**config.mk**
```make
export PLATFORM = ihp-sg13g2
export DESIGN_NAME = prog_loader
export DESIGN_NICKNAME = d
export VERILOG_FILES = /design/src/rtl/prog_loader.sv
export SDC_FILE = /design/constraint.sdc
export NUM_CORES = 1
export LEC_CHECK = 0
export BUFFER_PORTS_ARGS = -buffer_cell sg13g2_buf_2
export CAP_MARGIN = 20
export CORE_MARGIN = 35
export CORE_UTILIZATION = 35
export DETAILED_ROUTE_END_ITERATION = 16
export GPL_TIMING_DRIVEN = 0
export PLACE_DENSITY_LB_ADDON = 0.2
export SETUP_SLACK_MARGIN = 0.15
export SLEW_MARGIN = 30
export SYNTH_ARGS = -nofsm -noshare
export SYNTH_HDL_FRONTEND = slang
export SYNTH_SLANG_ARGS = --single-unit
```
**constraint.sdc**
```tcl
create_clock -name clk -period 2.4 [get_ports clk]
set_input_delay 0.48 -clock clk [delete_from_list [all_inputs] [get_ports clk]]
set_output_delay 0.48 -clock clk [all_outputs]
set_load 0.02 [all_outputs]
```
**src/rtl/prog_loader.sv**
```systemverilog
// rtl/prog_loader.sv - UART 8N1 framed image loader into 2K x 16 instruction RAM
// Holds the CPU in reset while a frame loads and releases it only on a good checksum.
module prog_loader #(
   parameter int CLKS_PER_BIT = 234,
   parameter int TIMEOUT_CLKS = 2700000,
   parameter int ADDR_W       = 11,
   parameter int DATA_W       = 16
) (
   input  logic              clk,
   input  logic              rst,
   input  logic              uart_rx,
   output logic              mem_we,
   output logic [ADDR_W-1:0] mem_adr,
   output logic [DATA_W-1:0] mem_din,
   output logic              cpu_rst_n,
   output logic              busy,
   output logic              done,
   output logic              err
);
   localparam int CW = $clog2(CLKS_PER_BIT);
   localparam int TW = $clog2(TIMEOUT_CLKS);
   localparam int RW = ADDR_W + 1;
   localparam logic [CW-1:0] HALF_M1 = CW'(CLKS_PER_BIT / 2 - 1);
   localparam logic [CW-1:0] FULL_M1 = CW'(CLKS_PER_BIT - 1);
   localparam logic [TW-1:0] TOUT_M1 = TW'(TIMEOUT_CLKS - 1);

   typedef enum logic [1:0] {RX_IDLE, RX_START, RX_DATA, RX_STOP} rx_state_t;
   typedef enum logic [2:0] {F_IDLE, F_LEN_LO, F_LEN_HI, F_DATA_LO, F_DATA_HI, F_CSUM} f_state_t;

   logic            rx_s1, rx_s2, rx_prev;
   rx_state_t       rx_state_q, rx_state_d;
   logic [CW-1:0]   clk_cnt_q, clk_cnt_d;
   logic [2:0]      bit_idx_q, bit_idx_d;
   logic [7:0]      shreg_q, shreg_d;
   logic            byte_valid_q, byte_valid_d;
   logic            frame_err_q, frame_err_d;

   f_state_t          fstate_q, fstate_d;
   logic [7:0]        len_lo_q, len_lo_d;
   logic [7:0]        lo_q, lo_d;
   logic [7:0]        sum_q, sum_d;
   logic [RW-1:0]     remain_q, remain_d;
   logic [TW-1:0]     tout_q, tout_d;
   logic              mem_we_q, mem_we_d;
   logic [ADDR_W-1:0] mem_adr_q, mem_adr_d;
   logic [DATA_W-1:0] mem_din_q, mem_din_d;
   logic              cpu_rst_n_q, cpu_rst_n_d;
   logic              busy_q, busy_d, done_q, done_d, err_q, err_d;
   logic              fail;
   logic [15:0]       len_w;

   assign len_w = {shreg_q, len_lo_q};

   always_ff @(posedge clk) begin
      if (rst) begin
         rx_s1        <= 1'b1;
         rx_s2        <= 1'b1;
         rx_prev      <= 1'b1;
         rx_state_q   <= RX_IDLE;
         clk_cnt_q    <= '0;
         bit_idx_q    <= '0;
         shreg_q      <= '0;
         byte_valid_q <= 1'b0;
         frame_err_q  <= 1'b0;
      end else begin
         rx_s1        <= uart_rx;
         rx_s2        <= rx_s1;
         rx_prev      <= rx_s2;
         rx_state_q   <= rx_state_d;
         clk_cnt_q    <= clk_cnt_d;
         bit_idx_q    <= bit_idx_d;
         shreg_q      <= shreg_d;
         byte_valid_q <= byte_valid_d;
         frame_err_q  <= frame_err_d;
      end
   end

   always_comb begin
      rx_state_d   = rx_state_q;
      clk_cnt_d    = clk_cnt_q + 1'b1;
      bit_idx_d    = bit_idx_q;
      shreg_d      = shreg_q;
      byte_valid_d = 1'b0;
      frame_err_d  = 1'b0;
      case (rx_state_q)
         RX_IDLE: begin
            clk_cnt_d = '0;
            if (rx_prev && !rx_s2) rx_state_d = RX_START;
         end
         RX_START: if (clk_cnt_q == HALF_M1) begin
            clk_cnt_d  = '0;
            bit_idx_d  = '0;
            rx_state_d = rx_s2 ? RX_IDLE : RX_DATA;
         end
         RX_DATA: if (clk_cnt_q == FULL_M1) begin
            clk_cnt_d = '0;
            shreg_d   = {rx_s2, shreg_q[7:1]};
            bit_idx_d = bit_idx_q + 1'b1;
            if (bit_idx_q == 3'd7) rx_state_d = RX_STOP;
         end
         RX_STOP: if (clk_cnt_q == FULL_M1) begin
            clk_cnt_d    = '0;
            byte_valid_d = rx_s2;
            frame_err_d  = !rx_s2;
            rx_state_d   = RX_IDLE;
         end
         default: rx_state_d = RX_IDLE;
      endcase
   end

   always_ff @(posedge clk) begin
      if (rst) begin
         fstate_q    <= F_IDLE;
         len_lo_q    <= '0;
         lo_q        <= '0;
         sum_q       <= '0;
         remain_q    <= '0;
         tout_q      <= '0;
         mem_we_q    <= 1'b0;
         mem_adr_q   <= '0;
         mem_din_q   <= '0;
         cpu_rst_n_q <= 1'b1;
         busy_q      <= 1'b0;
         done_q      <= 1'b0;
         err_q       <= 1'b0;
      end else begin
         fstate_q    <= fstate_d;
         len_lo_q    <= len_lo_d;
         lo_q        <= lo_d;
         sum_q       <= sum_d;
         remain_q    <= remain_d;
         tout_q      <= tout_d;
         mem_we_q    <= mem_we_d;
         mem_adr_q   <= mem_adr_d;
         mem_din_q   <= mem_din_d;
         cpu_rst_n_q <= cpu_rst_n_d;
         busy_q      <= busy_d;
         done_q      <= done_d;
         err_q       <= err_d;
      end
   end

   always_comb begin
      fstate_d    = fstate_q;
      len_lo_d    = len_lo_q;
      lo_d        = lo_q;
      sum_d       = sum_q;
      remain_d    = remain_q;
      mem_we_d    = 1'b0;
      mem_adr_d   = mem_we_q ? mem_adr_q + 1'b1 : mem_adr_q;
      mem_din_d   = mem_din_q;
      cpu_rst_n_d = cpu_rst_n_q;
      busy_d      = busy_q;
      done_d      = done_q;
      err_d       = err_q;
      fail        = 1'b0;
      tout_d      = (byte_valid_q || fstate_q == F_IDLE) ? '0 : tout_q + 1'b1;

      if (byte_valid_q) begin
         case (fstate_q)
            F_IDLE: if (shreg_q == 8'hA5) begin
               cpu_rst_n_d = 1'b0;
               busy_d      = 1'b1;
               done_d      = 1'b0;
               err_d       = 1'b0;
               mem_adr_d   = '0;
               sum_d       = '0;
               fstate_d    = F_LEN_LO;
            end
            F_LEN_LO: begin
               len_lo_d = shreg_q;
               sum_d    = sum_q + shreg_q;
               fstate_d = F_LEN_HI;
            end
            F_LEN_HI: begin
               sum_d = sum_q + shreg_q;
               if ({16'd0, len_w} > (32'd1 << ADDR_W)) fail = 1'b1;
               else if (len_w == 16'd0)                fstate_d = F_CSUM;
               else begin
                  remain_d = RW'(len_w);
                  fstate_d = F_DATA_LO;
               end
            end
            F_DATA_LO: begin
               lo_d     = shreg_q;
               sum_d    = sum_q + shreg_q;
               fstate_d = F_DATA_HI;
            end
            F_DATA_HI: begin
               sum_d     = sum_q + shreg_q;
               mem_din_d = DATA_W'({shreg_q, lo_q});
               mem_we_d  = 1'b1;
               remain_d  = remain_q - 1'b1;
               fstate_d  = (remain_q == RW'(1)) ? F_CSUM : F_DATA_LO;
            end
            F_CSUM: if (shreg_q == sum_q) begin
               done_d      = 1'b1;
               busy_d      = 1'b0;
               cpu_rst_n_d = 1'b1;
               fstate_d    = F_IDLE;
            end else fail = 1'b1;
            default: fstate_d = F_IDLE;
         endcase
      end else if (fstate_q != F_IDLE && (frame_err_q || tout_q == TOUT_M1)) begin
         fail = 1'b1;
      end

      // cpu_rst_n is deliberately left low: a failed image must not run
      if (fail) begin
         err_d    = 1'b1;
         busy_d   = 1'b0;
         done_d   = 1'b0;
         fstate_d = F_IDLE;
      end
   end

   assign mem_we    = mem_we_q;
   assign mem_adr   = mem_adr_q;
   assign mem_din   = mem_din_q;
   assign cpu_rst_n = cpu_rst_n_q;
   assign busy      = busy_q;
   assign done      = done_q;
   assign err       = err_q;
endmodule
```
# --- Yosys cells after proc, flatten, opt, wreduce, memory -nomap -nowiden ---
# Cells that the tools add are included.
totals:
  register_bits: 119
  input_bits: 3
  output_inout_bits: 32
  wordCells: 132
classes:
  add_sub_neg: 6
  order_cmp: 1
  eq_ne: 24
  mux: 43
  bitwise_logic: 3
  n_reduce_logical: 33
ops:
  columns: ["cell", "count"]
  rows:
  - ["11-bit two-way mux", 4]
  - ["12-bit two-way mux", 2]
  - ["8-bit two-way mux", 3]
  - ["12-bit case mux with 2 select lines", 1]
  - ["8-bit case mux with 3 select lines", 1]
  - ["22-bit by 1-bit adder with 22-bit output (second input constant)", 1]
  - ["22-bit == test (second input constant)", 1]
  - ["3-bit two-way mux", 7]
  - ["3-bit case mux with 6 select lines", 1]
  - ["8-bit == test (second input constant)", 2]
  - ["16-bit by 12-bit > comparator with 1-bit output (second input constant)", 1]
  - ["16-bit zero test", 1]
  - ["2-bit != test (second input constant)", 8]
  - ["8-bit case mux with 2 select lines", 1]
  - ["2-bit nonzero test", 7]
  - ["12-bit by 1-bit == test with 1-bit output (second input constant)", 1]
  - ["1-bit two-way mux", 12]
  - ["2-bit two-way mux", 6]
  - ["4-bit AND reduction", 3]
  - ["12-bit by 1-bit subtractor with 12-bit output (second input constant)", 1]
  - ["11-bit by 1-bit adder with 11-bit output (second input constant)", 1]
  - ["3-bit == test (second input constant)", 3]
  - ["3-bit AND reduction", 3]
  - ["8-bit by 1-bit adder with 8-bit output (second input constant)", 1]
  - ["24 further kinds", 38]

# --- Logic depth before layout (Yosys ltp) ---
# Gate-level depths: netlist (run 1).
depth:
  depth_word: 7
  depth_mapped: 10
  ltp_nobuf: 7

# --- Worst setup path before layout (run 1) ---
# Ideal clock, no wire load.
synth_timing:
  path_kind: "register -> register"
  from: "register tout_q[0]"
  to: "register tout_q[21]"
  setup_time_ns: 0.120
  arrival_time_ns: 1.266
  t_required_ns: 2.280
  setup_slack_ns: 1.014
  stages_incl_launch_ff: 9
  path_buffers: 1
  period_less_slack_ns: 1.386
  cell_sequence: "dfrbpq_1 and4_2 nand4_1 nor2_2 and3_1 buf_8 nand4_1 xor2_1 nor2_2"
synth_between:
  elab_chain_len: 1
synth_lines:
  columns: ["item", "line_no", "source"]
  rows:
  - ["from (decl)", "43", "logic [TW-1:0] tout_q, tout_d;"]
  - ["from (signal assigned)", "132", "tout_q <= tout_d;"]
  - ["22-bit by 1-bit adder with 22-bit output", "157", "tout_d = (byte_valid_q || fstate_q == F_IDLE) ? '0 : tout_q + 1'b1;"]
# No other way between the ends.
# A chain may end at the register's enable or synchronous reset.

# --- Worst setup path after layout (run 1) ---
layout_timing:
  from: "register shreg_q[7]"
  to: "register remain_q[10]"
layout_between:
  elab_chain_len: 3
  elab_cells_between_ends: 5
  cone_classes: "order compare (1); eq/ne (2); reduce/logical (2)"
layout_lines:
  columns: ["item", "line_no", "source"]
  rows:
  - ["from (decl)", "34", "logic [7:0] shreg_q, shreg_d;"]
  - ["from (signal assigned)", "72", "shreg_q <= shreg_d;"]
  - ["16-bit by 12-bit > comparator with 1-bit output / 16-bit zero test (equally long branches)", "177, 178", null]
  - ["2-bit != test (no source line)", null, null]
  - ["4-bit AND reduction (no source line) (*)", null, null]
  - ["to (signal assigned)", "131", "remain_q <= remain_d;"]
  - ["to (decl)", "42", "logic [RW-1:0] remain_q, remain_d;"]
# Every way passes the cells marked *; elsewhere a longest branch is shown, timed or not.

==> results of run 1 <==
## cell families after synthesis
group	share of synthesized area (%)
other	0.0641
AO/OA/AOI/OAI	11.2
buffers and inverters	4.49
AND/OR/NAND/NOR	24.9
flip-flops	51.5
XOR/XNOR	6.66
multiplexers	1.12
## layer usage
metal	part of all wire (%)	global-route usage (%)	wire length [microns]
Metal4	0.62	0.00690	131
Metal2	52	10.7	11000
Metal5	0	0	0
Metal3	47	8.03	9870
## through the flow
| stage | cell area [sq um] | utilization (%) | total power [mW] | setup slack, ns | hold slack [ns] |
|---|---|---|---|---|---|
| global placement | 12500 | 40.0 | 2.75 | 0.820 | 0.270 |
| detailed placement | 12700 | 40.8 | 2.76 | 0.556 | 0.273 |
| global route | 14300 | 45.7 | 5.66 | 0.324 | 0.259 |
| CTS | 14300 | 45.7 | 5.53 | 0.544 | 0.256 |
| floorplan | 12200 | - | 2.74 | 1.01 | 0.266 |
| finish | 14300 | 45.7 | 5.50 | 0.611 | 0.279 |
## cells in the final DEF (no fill, tap or decap), drive strengths merged, types with 17 or more instances in the layout
master	count
buf	165
dfrbpq	119
tiehi	119
nand2	118
a21oi	79
nor2	73
xor2	35
inv	28
o21ai	28
nand3	21
and2	19
nor3	19
xnor2	17
## power by group
| part | switching (mW) | internal, mW | total (mW) |
|---|---|---|---|
| combinational | 0.0459 | 0.00887 | 0.0548 |
| clock | 0.773 | 1.98 | 2.76 |
| sequential | 0.000552 | 2.68 | 2.69 |
| total | 0.819 | 4.68 | 5.50 |
## layout make-up
cell class              count  area [sq um]
plain buffers              50           405
clock buffers              49          1500
clock inverters             9          49.0
fillers                  1924         16900
inverters                  19           103
multi-input cells         522          4980
flip-flops and latches    119          5830
tie cells                 119           864
repair buffers             66           539
## sequential cells by signal, summed over array words and instances (netlist names), 3 cells and up
| signal | count |
|---|---|
| mem_din | 16 |
| tout_q | 22 |
| bit_idx_q | 3 |
| shreg_q | 8 |
| mem_adr | 11 |
| lo_q | 8 |
| remain_q | 12 |
| sum_q | 8 |
| fstate_q | 3 |
| len_lo_q | 8 |
| clk_cnt_q | 8 |
## critical path: cells and delay by family (launching register included)
| family | cells | cell delay [ns] |
|---|---|---|
| buffers and inverters | 6 | 0.81 |
| AND/OR/NAND/NOR | 3 | 0.34 |
| AO/OA/AOI/OAI | 3 | 0.33 |
| flip-flops | 1 | 0.17 |
## path summary, 6_finish.rpt
path	end	slack, ns	start	cells after the start
setup / recovery	remain_q[10]$_SDFFE_PP0P_	0.61	shreg_q[7]$_SDFFE_PP0P_	12
hold / removal	rx_s2$_SDFF_PP1_	0.28	rx_s1$_SDFF_PP1_	1
setup reg to reg	remain_q[10]$_SDFFE_PP0P_	0.61	shreg_q[7]$_SDFFE_PP0P_	12
hold reg to reg	rx_s2$_SDFF_PP1_	0.28	rx_s1$_SDFF_PP1_	1
## synth_stat cells
| library cell | n | share of area, % |
|---|---|---|
| dfrbpq_1 | 119 | 51 |
| nand2_1 | 118 | 7.6 |
| a21oi_1 | 79 | 6.3 |
| nor2_1 | 71 | 4.5 |
| buf_1 | 38 | 2.4 |
| xor2_1 | 35 | 4.5 |
| o21ai_1 | 28 | 2.2 |
| nand3_1 | 21 | 1.7 |
| and2_1 | 19 | 1.5 |
| inv_1 | 19 | 0.91 |
| nor3_1 | 18 | 1.4 |
| xnor2_1 | 17 | 2.2 |
| a21o_1 | 13 | 1.5 |
| nand2b_1 | 13 | 1.0 |
| or2_1 | 13 | 1.0 |
| nand4_1 | 11 | 1.1 |
| nor4_1 | 11 | 1.1 |
| a22oi_1 | 10 | 0.96 |
| buf_2 | 10 | 0.80 |
| nor2b_1 | 10 | 0.80 |
| mux2_1 | 7 | 1.1 |
| nand3b_1 | 6 | 0.67 |
| and3_1 | 5 | 0.56 |
| or4_1 | 4 | 0.51 |
| or3_1 | 3 | 0.34 |
| a221oi_1 | 2 | 0.26 |
| nor2_2 | 2 | 0.19 |
| nor4_2 | 2 | 0.38 |
| and3_2 | 1 | 0.11 |
| and4_1 | 1 | 0.13 |
| and4_2 | 1 | 0.14 |
| buf_4 | 1 | 0.13 |
| buf_8 | 1 | 0.21 |
| nor3_2 | 1 | 0.14 |
| tiehi | 1 | 0.064 |
==> results.toml, run 1 <==
[drt]
routed_via_density = 5.36
detail-route-antenna-nets = 0
drt_wl_total_microns = 21000
drc = 0
num_vias = 5110
drt_iter0_markers = 180
first_pass_iters = 4
wire_per_inst_microns = 22.1

[timing]
setup_tns_ns = 0
hold_violations = 0
post-route-period-util_pct = 74.5
fmax_ghz = 0.559
fin_skew_ns = 0.0182
max_slew_margin_pct = 81.7
slew_violations = 0
rsz0062_at_grt = "false"
drv_fanout = 1
tightest_slew_ns = 0.460
final-setup-viol-count = 0
finalCriticalPeriod_ns = 1.79

[run]
cap_violations = 0

[clocking]
clk_latency_ns = 0.38
cts_max_level = 5
cts_tree = "built"
postCtsHoldBufs = 0
path_clk_slew_ns = 0.02
root_buffer = "buf_8"
cts_buffers = 49
cts_num_sinks = 119
cts_setup_buffers = 0
ctsLongestPathBuffers = 3
postCtsResizedCells = 0

[placement]
dp_cells = 895
io_buffers = 33
globalplace.congestion = 0.492
hpwl_microns = 15900

[worst_setup_path]
slowest_stage = "buf_1"
cp-end-kind = "flop"
crit_required_ns = 2.63
start_kind = "flop"
path_cells = "buf_2 -> buf_1 -> inv_1 -> nand3b_1 -> or3_1 -> a21o_1 -> nand4_1 -> buf_2 -> buf_2 -> buf_1 -> a21o_1 -> a21oi_1"
critPathMostFrequentCell = "buf_2"
cp.arrival_ns = 2.02
slowest_delay_ns = 0.23
path_class = "reg -> reg"
crit_fanout = 8

[logic_synthesis]
synth_seq_cells = 119
syn_area_per_cell_sq_um = 15.9
synth_cell_type_count = 35
seq_area_frac_synth_pct = 51.5
syn_inst = 711
ys_warn_count = 1
netlist_area_sq_um = 11300

[grt]
grt_pass1_wl_microns = 33800
grt_pass1_vias = 5380
antenna_found_initial = 0
grt.total_usage_pct = 4.63
grt_overflow = 0
grt_max_degree = 17

[floorplan]
io_pins = 35
rows = 46
tap_cells = 0
fp.dieH_microns = 250
initial_utilization_pct = 36.3
die-area_sq_um = 62400
core_area_sq_um = 31200
die_width_microns = 250

[final_layout]
areaGrowthSynthToFinish_pct = 26.0
antenna_cells = 0
drive_gt1_share_pct = 10.6
layoutNonFillerInstCount = 953
fin_nets = 949

[pwr]
power_density_nw_per_um2 = 385
peakVddDrop_uv = 11700
p_leak_nw = 1120

[worst_hold_path]
min_path_type = "reg -> reg"

[run_status]
violations = "max-fanout violations"
status = "complete, but fails checks"
Note: power is estimated with default switching activity, not from simulation.
==> run 2: changes to the inputs <==
Clock period 2.4 ns to 1.7 ns, I/O delays scaled along.
==> run 2 against run 1 <==
Effect of this change:
- the run still ends with max-fanout violations unresolved
- design area rose by 2.7%
- clock skew fell by 0.00099 ns
- first-iteration DRC count rose by 14%
- worst setup slack got worse by 0.39 ns
- non-clock buffer count rose by 15
- fmax rose by 21%
==> results.toml, run 2 (synthesized netlist as in run 1, its figures left out) <==
[run_status]
status = "complete, but fails checks"
violations = "max-fanout violations"

[floorplan]
core_area_sq_um = 31200
die_width_microns = 250
fp.dieH_microns = 250
tap_cells = 0
initial_utilization_pct = 36.3
io_pins = 35
die-area_sq_um = 62400
rows = 46

[clocking]
cts_max_level = 5
cts_buffers = 49
root_buffer = "buf_8"
cts_tree = "built"
ctsLongestPathBuffers = 3
cts_num_sinks = 119
path_clk_slew_ns = 0.02
clk_latency_ns = 0.37

[drt]
first_pass_iters = 4
wire_per_inst_microns = 22.0
drt_iter0_markers = 206
detail-route-antenna-nets = 0
num_vias = 5202
drc = 0
routed_via_density = 5.37
drt_wl_total_microns = 21300

[placement]
place_area_sq_um = 12700
io_buffers = 33
hpwl_microns = 15900
globalplace.congestion = 0.492

[timing]
slew_violations = 0
tightest_slew_ns = 0.332
hold_violations = 0
fin_skew_ns = 0.0172
timing.hold.ws_ns = 0.142
fmax_ghz = 0.676
finalCriticalPeriod_ns = 1.48
setup_tns_ns = 0
drv_fanout = 1
final-setup-viol-count = 0
rsz0062_at_grt = "true"
max_slew_margin_pct = 86.8
post-route-period-util_pct = 87.0

[final_layout]
areaGrowthSynthToFinish_pct = 29.5
postLayoutCoreUtil_pct = 47.0
fillers = 1901
finalInstanceArea_sq_um = 14700
ff_latch_area_sq_um = 5830
fin_nets = 964
multi_input_area_sq_um = 5090
largest_register_ffs = 22
layout_common_cells = "tiehi (119), dfrbpq_1 (117), nand2_1 (114), a21oi_1 (77), nor2_1 (67)"
drive_gt1_share_pct = 14.8
layout_commonest_cell = "tiehi"
top_register = "tout_q"
antenna_cells = 0

[pwr]
clkPwrFrac_pct = 50.1
p_switching_mw = 1.15
power_frac_comb_pct = 1.0
p_seq_share_pct = 48.9
peakVddDrop_uv = 13300
p_leak_nw = 1110
design_power_total_mw = 7.76
power_density_nw_per_um2 = 529
switching_share_pct = 14.9
internal-power_mw = 6.60

[grt]
grt_max_degree = 17
grt_overflow = 0
grt_pass1_wl_microns = 34000
grt_pass1_vias = 5419
antenna_found_initial = 0
grt.total_usage_pct = 4.65

[worst_setup_path]
crit_required_ns = 1.95
timing.reg2reg.setup_slack_ns = 0.22
r2r-end = "sum_q[5]$_SDFFE_PP0P_"
reg2reg_depth = 10
reg2reg_from = "shreg_q[1]$_SDFFE_PP0P_"
start_kind = "flop"
cp-end-kind = "flop"
cp.arrival_ns = 1.73
crit_fanout = 8
path_class = "reg -> reg"

[run]
cap_violations = 0

[worst_hold_path]
hp-start = "uart_rx"
hold_end = "rx_s1$_SDFF_PP1_"
min_path_type = "in -> reg"
whs_path_depth = 2
==> run 2: changes by cell type in the layout (fill, tap and decap cells not counted), sizes merged <==
cell,change
buf,+15
==> run 2: how the worst max path moves through the flow <==
stage / startpoint / endpoint / slack (ns) / depth (start not counted)
2_1_floorplan: tout_q[0]$_SDFF_PP0_ / tout_q[21]$_SDFF_PP0_ / 0.31 / 8
4_1_cts: shreg_q[7]$_SDFFE_PP0P_ / remain_q[10]$_SDFFE_PP0P_ / 0.14 / 12
3_5_place_dp: fstate_q[1]$_SDFFE_PP0P_ / mem_we$_SDFF_PP0_ / -0.14 / 10
6_report: shreg_q[1]$_SDFFE_PP0P_ / sum_q[5]$_SDFFE_PP0P_ / 0.22 / 10
5_1_grt: shreg_q[4]$_SDFFE_PP0P_ / remain_q[10]$_SDFFE_PP0P_ / 0.13 / 11
3_3_place_gp: fstate_q[1]$_SDFFE_PP0P_ / mem_we$_SDFF_PP0_ / 0.12 / 7
==> run 2: worst max-delay path, cell delays in order, from the launching register on <==
cell and delay, ns:
dfrbpq_2 0.20, buf_4 0.11, buf_4 0.12, nor2_1 0.05
o21ai_1 0.10, buf_2 0.12, a21o_1 0.14, a221oi_1 0.09
nor4_2 0.15, mux2_1 0.19, a21o_1 0.10
==> run 2: power groups by stage <==
stage | clock (mW) | sequential, mW | combinational (mW)
after floorplan | 0 | 3.82 | 0.0523
after global placement | 0 | 3.82 | 0.0673
after detailed placement | 0 | 3.82 | 0.0746
after CTS | 3.94 | 3.79 | 0.0752
after global routing | 4.11 | 3.79 | 0.0910
final | 3.89 | 3.79 | 0.0791
==> run 2: through the flow <==
stage,setup slack (ns),cells
4_1_cts,0.143,961
6_report,0.221,968
2_1_floorplan,0.314,829
3_5_place_dp,-0.144,895
3_3_place_gp,0.120,862
5_1_grt,0.128,968
==> run 2: what timing repair did <==
action / in CTS / in global routing
hold buffers: 0 / 0
endpoints found under the setup margin: 40 / 54
setup buffers: 8 / 7
pin swaps: 6 / 13
resized for setup: 20 / 36
==> run 2: cell type report <==
type | instances | area share [%]
Tie cell | 119 | 5.89
Sequential cell | 119 | 39.8
Multi-Input combinational cell | 522 | 34.7
Clock buffer | 49 | 10.3
Inverter | 19 | 0.718
Timing Repair Buffer | 81 | 5.17
Clock inverter | 9 | 0.334
Buffer | 50 | 3.11
==> run 2: metal layers <==
metal	global-route usage [%]	vias to the layer above	wire length [microns]
Metal1	-	2878	-
Metal2	10.8	2269	11000
Metal3	8.10	55	10000
Metal4	0.00690	0	302
Metal5	0	-	0
